[src/rtl/cosim_link_arbiter.sv]
// cosim_link_arbiter: shares one co-simulation export/import link among
// N_CH requesters. Each transaction exports one word tagged with its channel
// id, waits for the matching imported reply, then routes the reply back to
// the requesting channel. Only one transaction is in flight at a time, and
// channels are served round-robin.
//
// Optional build macro COSIM_ARB_TIMEOUT_EN adds a watchdog on the wait for
// the reply. The watchdog aborts the transaction with timeout_err_o and a
// zero reply after TIMEOUT cycles. Without the macro the arbiter waits for
// the reply indefinitely and timeout_err_o is tied low.
module cosim_link_arbiter #(
    parameter int N_CH    = 4,
    parameter int DATA_W  = 32,
    parameter int ID_W    = 4,
    parameter int TIMEOUT = 1024
) (
    input  logic                   clk_i,
    input  logic                   rst_ni,
    input  logic [N_CH-1:0]        req_i,
    input  logic [N_CH*DATA_W-1:0] req_data_i,
    output logic [N_CH-1:0]        gnt_o,
    output logic [N_CH-1:0]        rsp_valid_o,
    output logic [DATA_W-1:0]      rsp_data_o,
    output logic                   exp_valid_o,
    input  logic                   exp_ready_i,
    output logic [DATA_W-1:0]      exp_data_o,
    output logic [ID_W-1:0]        exp_id_o,
    input  logic                   imp_valid_i,
    input  logic [DATA_W-1:0]      imp_data_i,
    input  logic [ID_W-1:0]        imp_id_i,
    output logic                   busy_o,
    output logic                   id_err_o,
    output logic                   timeout_err_o
);

    localparam int PTR_W = $clog2(N_CH);

    typedef enum logic [1:0] {
        IDLE,
        EXPORT,
        WAIT_IMP,
        RESPOND
    } state_e;

    state_e              state_q, state_d;
    logic [PTR_W-1:0]    ptr_q, ptr_d;
    logic [PTR_W-1:0]    cur_q, cur_d;
    logic [DATA_W-1:0]   exp_data_q, exp_data_d;
    logic [DATA_W-1:0]   rsp_data_q, rsp_data_d;
    logic [N_CH-1:0]     gnt_q, gnt_d;
    logic                id_err_q, id_err_d;
    logic                tmo_q, tmo_d;

    logic [DATA_W-1:0]   ch_data [N_CH];
    logic [PTR_W-1:0]    cand;
    logic [PTR_W-1:0]    pick_idx;
    logic                pick_hit;

`ifdef COSIM_ARB_TIMEOUT_EN
    localparam int CNT_W = (TIMEOUT > 1) ? $clog2(TIMEOUT) : 1;
    logic [CNT_W-1:0]    cnt_q, cnt_d;
`else
    // TIMEOUT only matters when the watchdog is built in
    logic                unused_timeout;
    assign unused_timeout = (TIMEOUT > 0);
`endif

    for (genvar g = 0; g < N_CH; g++) begin : g_split
        assign ch_data[g] = req_data_i[g*DATA_W +: DATA_W];
    end

    // Round-robin pick: first requesting channel at or after the pointer, wrapping
    always_comb begin
        pick_hit = 1'b0;
        pick_idx = '0;
        cand     = '0;
        for (int i = N_CH - 1; i >= 0; i--) begin
            cand = PTR_W'((int'(ptr_q) + i) % N_CH);
            if (req_i[cand]) begin
                pick_hit = 1'b1;
                pick_idx = cand;
            end
        end
    end

    // State register and all registered outputs; reset aborts any transaction
    always_ff @(posedge clk_i or negedge rst_ni) begin
        if (!rst_ni) begin
            state_q    <= IDLE;
            ptr_q      <= '0;
            cur_q      <= '0;
            exp_data_q <= '0;
            rsp_data_q <= '0;
            gnt_q      <= '0;
            id_err_q   <= 1'b0;
            tmo_q      <= 1'b0;
`ifdef COSIM_ARB_TIMEOUT_EN
            cnt_q      <= '0;
`endif
        end else begin
            state_q    <= state_d;
            ptr_q      <= ptr_d;
            cur_q      <= cur_d;
            exp_data_q <= exp_data_d;
            rsp_data_q <= rsp_data_d;
            gnt_q      <= gnt_d;
            id_err_q   <= id_err_d;
            tmo_q      <= tmo_d;
`ifdef COSIM_ARB_TIMEOUT_EN
            cnt_q      <= cnt_d;
`endif
        end
    end

    // Transaction sequencing: grant, export handshake, reply wait, respond
    always_comb begin
        state_d    = state_q;
        ptr_d      = ptr_q;
        cur_d      = cur_q;
        exp_data_d = exp_data_q;
        rsp_data_d = rsp_data_q;
        gnt_d      = '0;
        id_err_d   = 1'b0;
        tmo_d      = 1'b0;
`ifdef COSIM_ARB_TIMEOUT_EN
        cnt_d      = cnt_q;
`endif
        case (state_q)
            IDLE: begin
                if (pick_hit) begin
                    cur_d      = pick_idx;
                    exp_data_d = ch_data[pick_idx];
                    gnt_d      = N_CH'(1) << pick_idx;
                    state_d    = EXPORT;
                end
            end
            EXPORT: begin
                if (exp_ready_i) begin
                    state_d = WAIT_IMP;
`ifdef COSIM_ARB_TIMEOUT_EN
                    cnt_d   = '0;
`endif
                end
            end
            WAIT_IMP: begin
                if (imp_valid_i && (imp_id_i == ID_W'(cur_q))) begin
                    rsp_data_d = imp_data_i;
                    state_d    = RESPOND;
                end else begin
                    if (imp_valid_i) begin
                        id_err_d = 1'b1;
                    end
`ifdef COSIM_ARB_TIMEOUT_EN
                    if (cnt_q == CNT_W'(TIMEOUT - 1)) begin
                        rsp_data_d = '0;
                        tmo_d      = 1'b1;
                        state_d    = RESPOND;
                    end else begin
                        cnt_d = cnt_q + 1'b1;
                    end
`endif
                end
            end
            RESPOND: begin
                ptr_d   = (cur_q == PTR_W'(N_CH - 1)) ? '0 : cur_q + 1'b1;
                state_d = IDLE;
            end
            default: begin
                state_d = IDLE;
            end
        endcase
    end

    assign gnt_o         = gnt_q;
    assign exp_valid_o   = (state_q == EXPORT);
    assign exp_data_o    = exp_data_q;
    assign exp_id_o      = ID_W'(cur_q);
    assign rsp_valid_o   = (state_q == RESPOND) ? (N_CH'(1) << cur_q) : '0;
    assign rsp_data_o    = rsp_data_q;
    assign busy_o        = (state_q != IDLE);
    assign id_err_o      = id_err_q;
`ifdef COSIM_ARB_TIMEOUT_EN
    assign timeout_err_o = tmo_q;
`else
    assign timeout_err_o = 1'b0;
`endif

endmodule

[config.mk]
export PLATFORM = ihp-sg13g2
export DESIGN_NAME = cosim_link_arbiter
export DESIGN_NICKNAME = d
export VERILOG_FILES = /design/src/rtl/cosim_link_arbiter.sv
export SDC_FILE = /design/constraint.sdc
export NUM_CORES = 1
export LEC_CHECK = 0
export ABC_AREA = 1
export BUFFER_PORTS_ARGS = -buffer_cell sg13g2_buf_4
export CORE_AREA = 24 24 154 157
export CTS_CLUSTER_DIAMETER = 120
export DETAILED_ROUTE_END_ITERATION = 8
export DIE_AREA = 0 0 178 181
export PLACE_DENSITY = 0.82
export SETUP_SLACK_MARGIN = 0.05
export SYNTH_ARGS = -nofsm -noshare
export SYNTH_HDL_FRONTEND = slang
export SYNTH_SLANG_ARGS = --single-unit
[constraint.sdc]
create_clock -name clk_i -period 1.45 [get_ports clk_i]
set_input_delay 0.2175 -clock clk_i [delete_from_list [all_inputs] [get_ports clk_i]]
set_output_delay 0.2175 -clock clk_i [all_outputs]
set_load 0.005 [all_outputs]
Word level (Yosys, flattened, before mapping)
Cells that the tools add are included.

Input port bits: 172. Bits in registers: 75. Word-level logic and storage cells: 63. Output and inout bits: 80.

$add $sub $neg: 4. Reductions and logical operators: 6. Shift operators: 2. Order comparisons: 5. Eq/ne operators: 8. Muxes and demuxes: 30. Bitwise gates (word level): 1.

Operators with widths (count): $bmux 32 s2 (1); $mux 32 (2); $mux 2 (8); $lt 2x3->1 const B (4); $mux 4 (3); $mux 1 (11); $bmux 1 s2 (4); $pmux 2 s4 (1); $shl 1x2->4 const A (2); $eq 2x2->1 const B (3); $add 2x1->2 const B (2); $add 2x2->2 const B (2); $eq 4x2->1 (1); $ne 2x2->1 const B (2); $reduce_and 2->1 (2); $ge 3x3->1 const B (1); $not 2->3 (1); $reduce_and 3->1 (1); $eq 2x1->1 const B (1); $logic_not 2->1 (1); $ne 2x1->1 const B (1); $reduce_bool 2->1 (1); $logic_and 1x1->1 (1).

Longest topological paths before layout
Gate-level depths: netlist of the first run.

Depth in word-level cells: 11. Gate-level depth with buffers: 17.

Worst setup path before layout of the first run
No wires, ideal clock.

Kind: reg-to-reg. Start point: register ptr_q[0]. End point: register exp_data_q[23], in the netlist exp_data_o[23]. Required time: 1.332 ns. Data arrival time: 1.206 ns. Setup slack: 0.126 ns. Buffers on the path: 3. Stages on the path, launching flop included: 14. Setup time: 0.118 ns. Cells stage by stage: dfrbpq_1 buf_16 xnor2_1 nor2_2 nor2_2 nand2_2 nand3_1 nand2_2 buf_8 nor2_2 buf_8 a21oi_2 nor2b_1 nor2_2.

Word-level cells in the longest chain between the ends: 11. Elaborated cells between the ends (all ways): 24. Those cells by class: 3 x add/sub; 19 x mux; 1 x bitwise; 1 x reduce/logical.

RTL lines: from (decl) (line 46) `logic [PTR_W-1:0] ptr_q, ptr_d;`; from (signal assigned) (line 102) `ptr_q <= ptr_d;`; $add 2x2->2 (line 78) `cand = PTR_W'((int'(ptr_q) + i) % N_CH);`; $bmux 1 s2 (line 79) `if (req_i[cand]) begin`; $mux 1 (implied by the code) (line 79); $mux 2 (4 in series) (line 79); $not 2->3 (implied by the code) (line 132) `exp_data_d = ch_data[pick_idx];`; $bmux 32 s2 (line 132); $mux 32 (implied by the code) (2 in series) (line 132); to (signal assigned) (line 104) `exp_data_q <= exp_data_d;`; to (decl) (line 48) `logic [DATA_W-1:0] exp_data_q, exp_data_d;`.

Parallel ways exist; a longest one is shown, timed or not. The select of a mux whose other input is x is not followed. A chain may end at the register's enable or synchronous reset.

Worst setup path in the final report of the first run
Start point: register ptr_q[0]. End point: register exp_data_q[22], in the netlist exp_data_o[22].

The elaborated chain is that of the path after synthesis.

==> results.toml, run 1 <==
[floorplanning]
die_h_um = 181
die_area_mm2 = 0.0322
row_count = 34
die_w_um = 178
ios = 252
tap_cells = 0
start_util = 0.479
core_mm2 = 0.0167

[routing]
num_vias = 4653
drc = 0
routed_wl_um = 26000
wl_per_cell_um = 31.5
drtAntennaViolNets = 0
via_per_inst = 5.63
drt_pass1_iterations = 5
detail_route.iter0.violations = 229

[global_route]
antenna_found_initial = 0
grt_pass1_vias = 4838
grt_max_degree = 17
grt_pass1_wl_um = 37500
grt.overflow.total = 0
track_usage = 0.107

[logic_synthesis]
avgSynthCellArea_um2 = 16.2
synth_area_mm2 = 0.00797
synth_compound_area_frac = 0.0514
synth_comb_area_leader = "simple AND/OR/NAND/NOR gates"
synth_seq_cells = 75
synthTopCellsByArea = "dfrbpq_1, nand3_1, mux2_1"
ys.flop_type = "dfrbpq_1"
yosys-mux-area-fraction = 0.0728
synth.distinct_cells = 28
synthSimpleGateAreaFrac = 0.330
synth-xor-area-share = 0.00728
yosysSeqAreaShare = 0.461
synthCells = 493
synth_top_area_share = 0.461
yosysTopAreaCell = "dfrbpq_1"
synth_warnings = 1

[run_status]
status = "complete, but fails checks"
violations = "fanout limit, setup timing"

[worst_setup_path]
r2r_cells = 17
r2r_start = "ptr_q[0]"
start_kind = "flip-flop"
cp_data_arrival_time_ns = 1.73
reg2reg_slack_ns = -0.07
cp.required_ns = 1.66
path_class = "reg2reg"
r2r-end = "exp_data_o[22]"
worstPathMaxFanout = 8
end_kind = "flip-flop"

[sta]
fin_crit_sh = 1.05
finalMaxSlewViolations = 0
fin_ws_ns = -0.0671
period_needed_ns = 1.52
rsz0062_at_grt = "yes"
skew_ns = 0.00506
max_freq_mhz = 659
tns_ns = -0.626
setup-violations-final = 31
tightest_slew_ns = 0.247
drv_fanout = 1
finalHoldViolCount = 0
max_slew_margin = 0.902

[finish]
diodes = 0
final_util = 0.762
drive_gt1_frac = 0.498
syn2layout_area_growth_pct = 59.3
fin_nets = 995

[worst_hold_path]
min_to = "id_err_o"
hold_path_class = "in2reg"
min_from = "imp_valid_i"
whs_path_depth = 3

[clock_network]
cts_hold_buffers = 0
clk_pin_slew_worst_paths_ns = 0.04
numCtsBuffers = 17
cts_buffer_depth = 2
cts_sinks = 75
h-tree-depth = 4
cts_tree = "built"
cts-root-buf = "buf_4"
insertion_delay_ns = 0.33

[place]
io_buffers = 248
dp_hpwl_um = 22000
place_congestion = 0.635
place_ws_ns = -0.116

[job]
max_cap_viol_count = 0
## cell usage after synthesis, types with 2 or more instances
cell,number
buf_1,17
o21ai_1,2
mux2_1,32
dfrbpq_1,75
inv_1,13
nand2_2,20
a21oi_1,16
a21oi_2,17
nor2_1,43
nand2b_1,3
buf_8,11
nor2b_1,36
nor2_2,38
nand4_1,2
xnor2_1,3
nand2_1,44
buf_4,3
nand3_1,98
nor3_1,7
buf_2,5
## worst max-delay path by stage
stage / start / end / slack [ns] / depth (start not counted)
after floorplan: ptr_q[0] / exp_data_o[23] / 0.13 / 13
after global placement: req_i[0] / exp_data_o[24] / -0.02 / 16
after detailed placement: req_i[1] / exp_data_o[24] / -0.12 / 16
after CTS: ptr_q[0] / exp_data_o[24] / -0.02 / 16
after global routing: ptr_q[0] / exp_data_o[26] / -0.17 / 17
final: ptr_q[0] / exp_data_o[22] / -0.07 / 17
## through the flow
stage	hold slack (ns)	instance area, um2	std cells
after floorplan	0.305	7990	495
after global placement	0.312	11900	785
after detailed placement	0.313	11900	785
after CTS	0.0416	12500	818
after global routing	0.0481	12700	826
final	0.0571	12700	826
## layout make-up
class | count | area (um2)
Timing Repair Buffer | 346 | 4750
Fill cell | 696 | 3960
Multi-Input combinational cell | 365 | 3720
Sequential cell | 75 | 3680
Clock buffer | 17 | 392
Inverter | 15 | 99.8
Clock inverter | 5 | 27.2
Tie cell | 3 | 21.8
## flip-flops by register name (all words and copies together) (netlist names)
name	count
ptr_q	2
gnt_o	4
id_err_o	1
rsp_data_o	32
exp_data_o	32
state_q	2
cur_q	2
## per-layer routing
| metal | vias to the layer above | track usage | wire, um |
|---|---|---|---|
| Metal1 | 2356 | - | - |
| Metal4 | 0 | 0.00440 | 880 |
| Metal3 | 132 | 0.173 | 12000 |
| Metal2 | 2165 | 0.258 | 13100 |
| Metal5 | - | 0 | 0 |
## cells in the final DEF (no fill, tap or decap)
cell / netlist / final
buf_4: 3 / 261
nand3_1: 98 / 98
dfrbpq_1: 75 / 73
buf_1: 17 / 44
nor2_1: 43 / 43
nor2_2: 38 / 38
nand2_1: 44 / 37
nor2b_1: 36 / 34
mux2_1: 32 / 32
buf_8: 11 / 30
nand2_2: 20 / 27
buf_2: 5 / 26
a21oi_2: 17 / 18
inv_1: 13 / 16
a21oi_1: 16 / 15
nor3_1: 7 / 7
xnor2_1: 3 / 3
inv_2: 1 / 3
nand2b_1: 3 / 3
tielo: 1 / 3
o21ai_1: 2 / 2
nand4_1: 2 / 2
nor2b_2: 0 / 2
buf_16: 1 / 2
dfrbpq_2: 0 / 2
inv_8: 1 / 1
xor2_1: 1 / 1
nor4_2: 0 / 1
and3_1: 1 / 1
nand3b_1: 1 / 1
## worst max-delay path: stages (launching register included)
cell and delay, ns:
dfrbpq_2 0.20, buf_8 0.09, inv_8 0.03, nor2_2 0.07, nor2_2 0.06, nand2_2 0.05, nand2_2 0.06, inv_2 0.04
nand3_1 0.11, nand2_2 0.10, nor2_2 0.05, buf_2 0.09, buf_8 0.08, buf_16 0.08, buf_1 0.07, a21oi_2 0.05
nor2b_1 0.12, nor2_2 0.04
## logic make-up after synthesis
family,count (synthesis)
compound gates,35
xor+xnor,4
buf+inv,52
flops,75
mux,32
other cells,1
simple gates,294
## repair_timing
item                       4_1_cts  5_1_grt
pin swaps                        5       17
gates resized for setup         21       22
hold endpoints to repair         0        0
setup buffers                   11        9
setup endpoints to repair       33       71
Power of run 1 is not shown: default switching activity piles up to over one toggle a cycle in this logic, so the estimate is an artifact.
==> run 2: changes to the inputs <==
Settings changed: ABC_AREA 1 to unset, CORE_AREA 24 24 154 157 to 24 24 160 163, DIE_AREA 0 0 178 181 to 0 0 184 187, PLACE_DENSITY 0.82 to 0.81.
==> run 2 against run 1 <==
The flow finishes with violations (fanout limit). Count of clock-buffer cells in the layout did not move. Hold slack got worse by 0.022 ns. Maximum frequency rose by 14%. Non-clock buffer count rose by 6. Critical path depth fell by 11. Utilization fell by 5.8 points. Largest cell class unchanged. Routed wire length rose by 7.6%. First-iteration DRC count rose by 57%. Synthesized area rose by 11%. Synthesized cell count rose by 17%.
==> results.toml, run 2 <==
[global_route]
track_usage = 0.107
grt.overflow.total = 0
grt_pass1_vias = 5446
grt_max_degree = 17
grt_pass1_wl_um = 40500
antenna_found_initial = 0

[worst_setup_path]
end_kind = "flip-flop"
cp_data_arrival_time_ns = 1.54
start_kind = "flip-flop"
worstPathMaxFanout = 8
path_class = "reg2reg"
cp.required_ns = 1.66
reg2reg_slack_ns = 0.12

[floorplanning]
core_mm2 = 0.0185
die_w_um = 184
die_h_um = 187
start_util = 0.477
ios = 252
die_area_mm2 = 0.0344
row_count = 36
tap_cells = 0

[logic_synthesis]
synthTopCellsByArea = "dfrbpq_1, mux2_1, o21ai_1"
synth_area_mm2 = 0.00881
synth_warnings = 1
yosysMostFrequentCell = "dfrbpq_1"
yosysSeqAreaShare = 0.417
yosysTopAreaCell = "dfrbpq_1"
synth_top_area_share = 0.417
synth_seq_cells = 75
synth_common_cells = "dfrbpq_1, o21ai_1, a21oi_1"
synth.distinct_cells = 31
avgSynthCellArea_um2 = 15.3
ys.flop_type = "dfrbpq_1"
synthCells = 576

[routing]
num_vias = 5350
drt_pass1_iterations = 5
drtAntennaViolNets = 0
wl_per_cell_um = 31.3
dr_wl_metal4_um = 966
via_per_inst = 5.99
routed_wl_um = 28000
dr_wl_metal3_um = 13400
wl_metal2_um = 13600
detail_route.iter0.violations = 360
drc = 0

[clock_network]
numCtsBuffers = 17
cts_sinks = 75
h-tree-depth = 4
insertion_delay_ns = 0.33
clk_pin_slew_worst_paths_ns = 0.04
cts_buffer_depth = 2
cts_tree = "built"
cts-root-buf = "buf_4"

[sta]
finalMaxSlewViolations = 0
max_slew_margin = 0.864
drv_fanout = 1
period_needed_ns = 1.33
max_freq_mhz = 753
tns_ns = 0
tightest_slew_ns = 0.342
fin_crit_sh = 0.915
setup-violations-final = 0
finalHoldViolCount = 0
rsz0062_at_grt = "no"
skew_ns = 0.00876

[finish]
fin_nets = 1062
syn2layout_area_growth_pct = 47.6
layout_commonest_cell = "buf_4"
drive_gt1_frac = 0.327
nFillCells = 833
final_util = 0.704
diodes = 0
final_cell_mix = "buf_4, buf_1, dfrbpq_1"

[run_status]
status = "complete, but fails checks"
violations = "fanout limit"

[job]
max_cap_viol_count = 0

[place]
place_congestion = 0.626
io_buffers = 248
dp_hpwl_um = 23600

[power]
leakage_nw = 468
power_w = 0.0103
power_density_mw_per_mm2 = 794
vdd_drop_max_uv = 12500

[worst_hold_path]
hold_path_class = "in2reg"
## run 2: final timing paths
check	startpoint	end	cells after the start
setup / recovery	cur_q[1]	rsp_data_o[15]	6
hold / removal	imp_valid_i	id_err_o	3
setup reg to reg	cur_q[1]	rsp_data_o[15]	6
hold reg to reg	exp_data_o[1]	exp_data_o[1]	2
max in group asynchronous	rst_ni	rsp_data_o[9]	3
min in group asynchronous	rst_ni	exp_data_o[20]	1
## run 2: cell families after synthesis
kind of cell / synth area share
other cells: 0.000824
compound gates: 0.188
buf+inv: 0.104
flops: 0.417
simple gates: 0.187
mux: 0.0988
xor+xnor: 0.00494
## run 2: where the power goes
part,switching [W],internal [W]
logic,0.00203,0.00232
clock network,0.000580,0.000841
registers,0.000381,0.00417
## run 2: metrics by stage
step	hold WS (ns)	instances	instance area, um2	setup slack [ns]
floorplan	0.282	578	8830	0.221
global placement	0.291	864	12500	0.103
detailed placement	0.292	864	12500	0.0167
CTS	0.0213	886	12900	0.0597
global route	0.0191	893	13000	0.0562
finish	0.0348	893	13000	0.123
## run 2: layout make-up
class	count	area, um2	area share
repair buffers	352	4460	0.343
multi-input cells	401	4220	0.324
flip-flops and latches	75	3680	0.283
clock buffers	17	392	0.0301
inverters	40	218	0.0167
clock inverters	5	27.2	0.00209
tie cells	3	21.8	0.00167
## run 2: critical path, stage by stage, from the launching register on
cell,delay (ns)
dfrbpq_1,0.23
xor2_1,0.13
nor4_1,0.19
and3_1,0.20
buf_8,0.10
buf_2,0.14
mux2_1,0.22
## run 2: routing by layer
metal   global-route usage  vias up  share of wire
Metal5                   0        -              0
Metal4             0.00120        0          0.035
Metal3               0.177      193           0.48
Metal2               0.260     2468           0.49
Metal1                   -     2689              -
## run 2: timing repair
| action | CTS | global route |
|---|---|---|
| hold buffers | 0 | 0 |
| resized for setup | 0 | 4 |
| setup buffers | 0 | 7 |
| setup endpoints to repair | 0 | 21 |
Power figures use the tool's default switching activity.
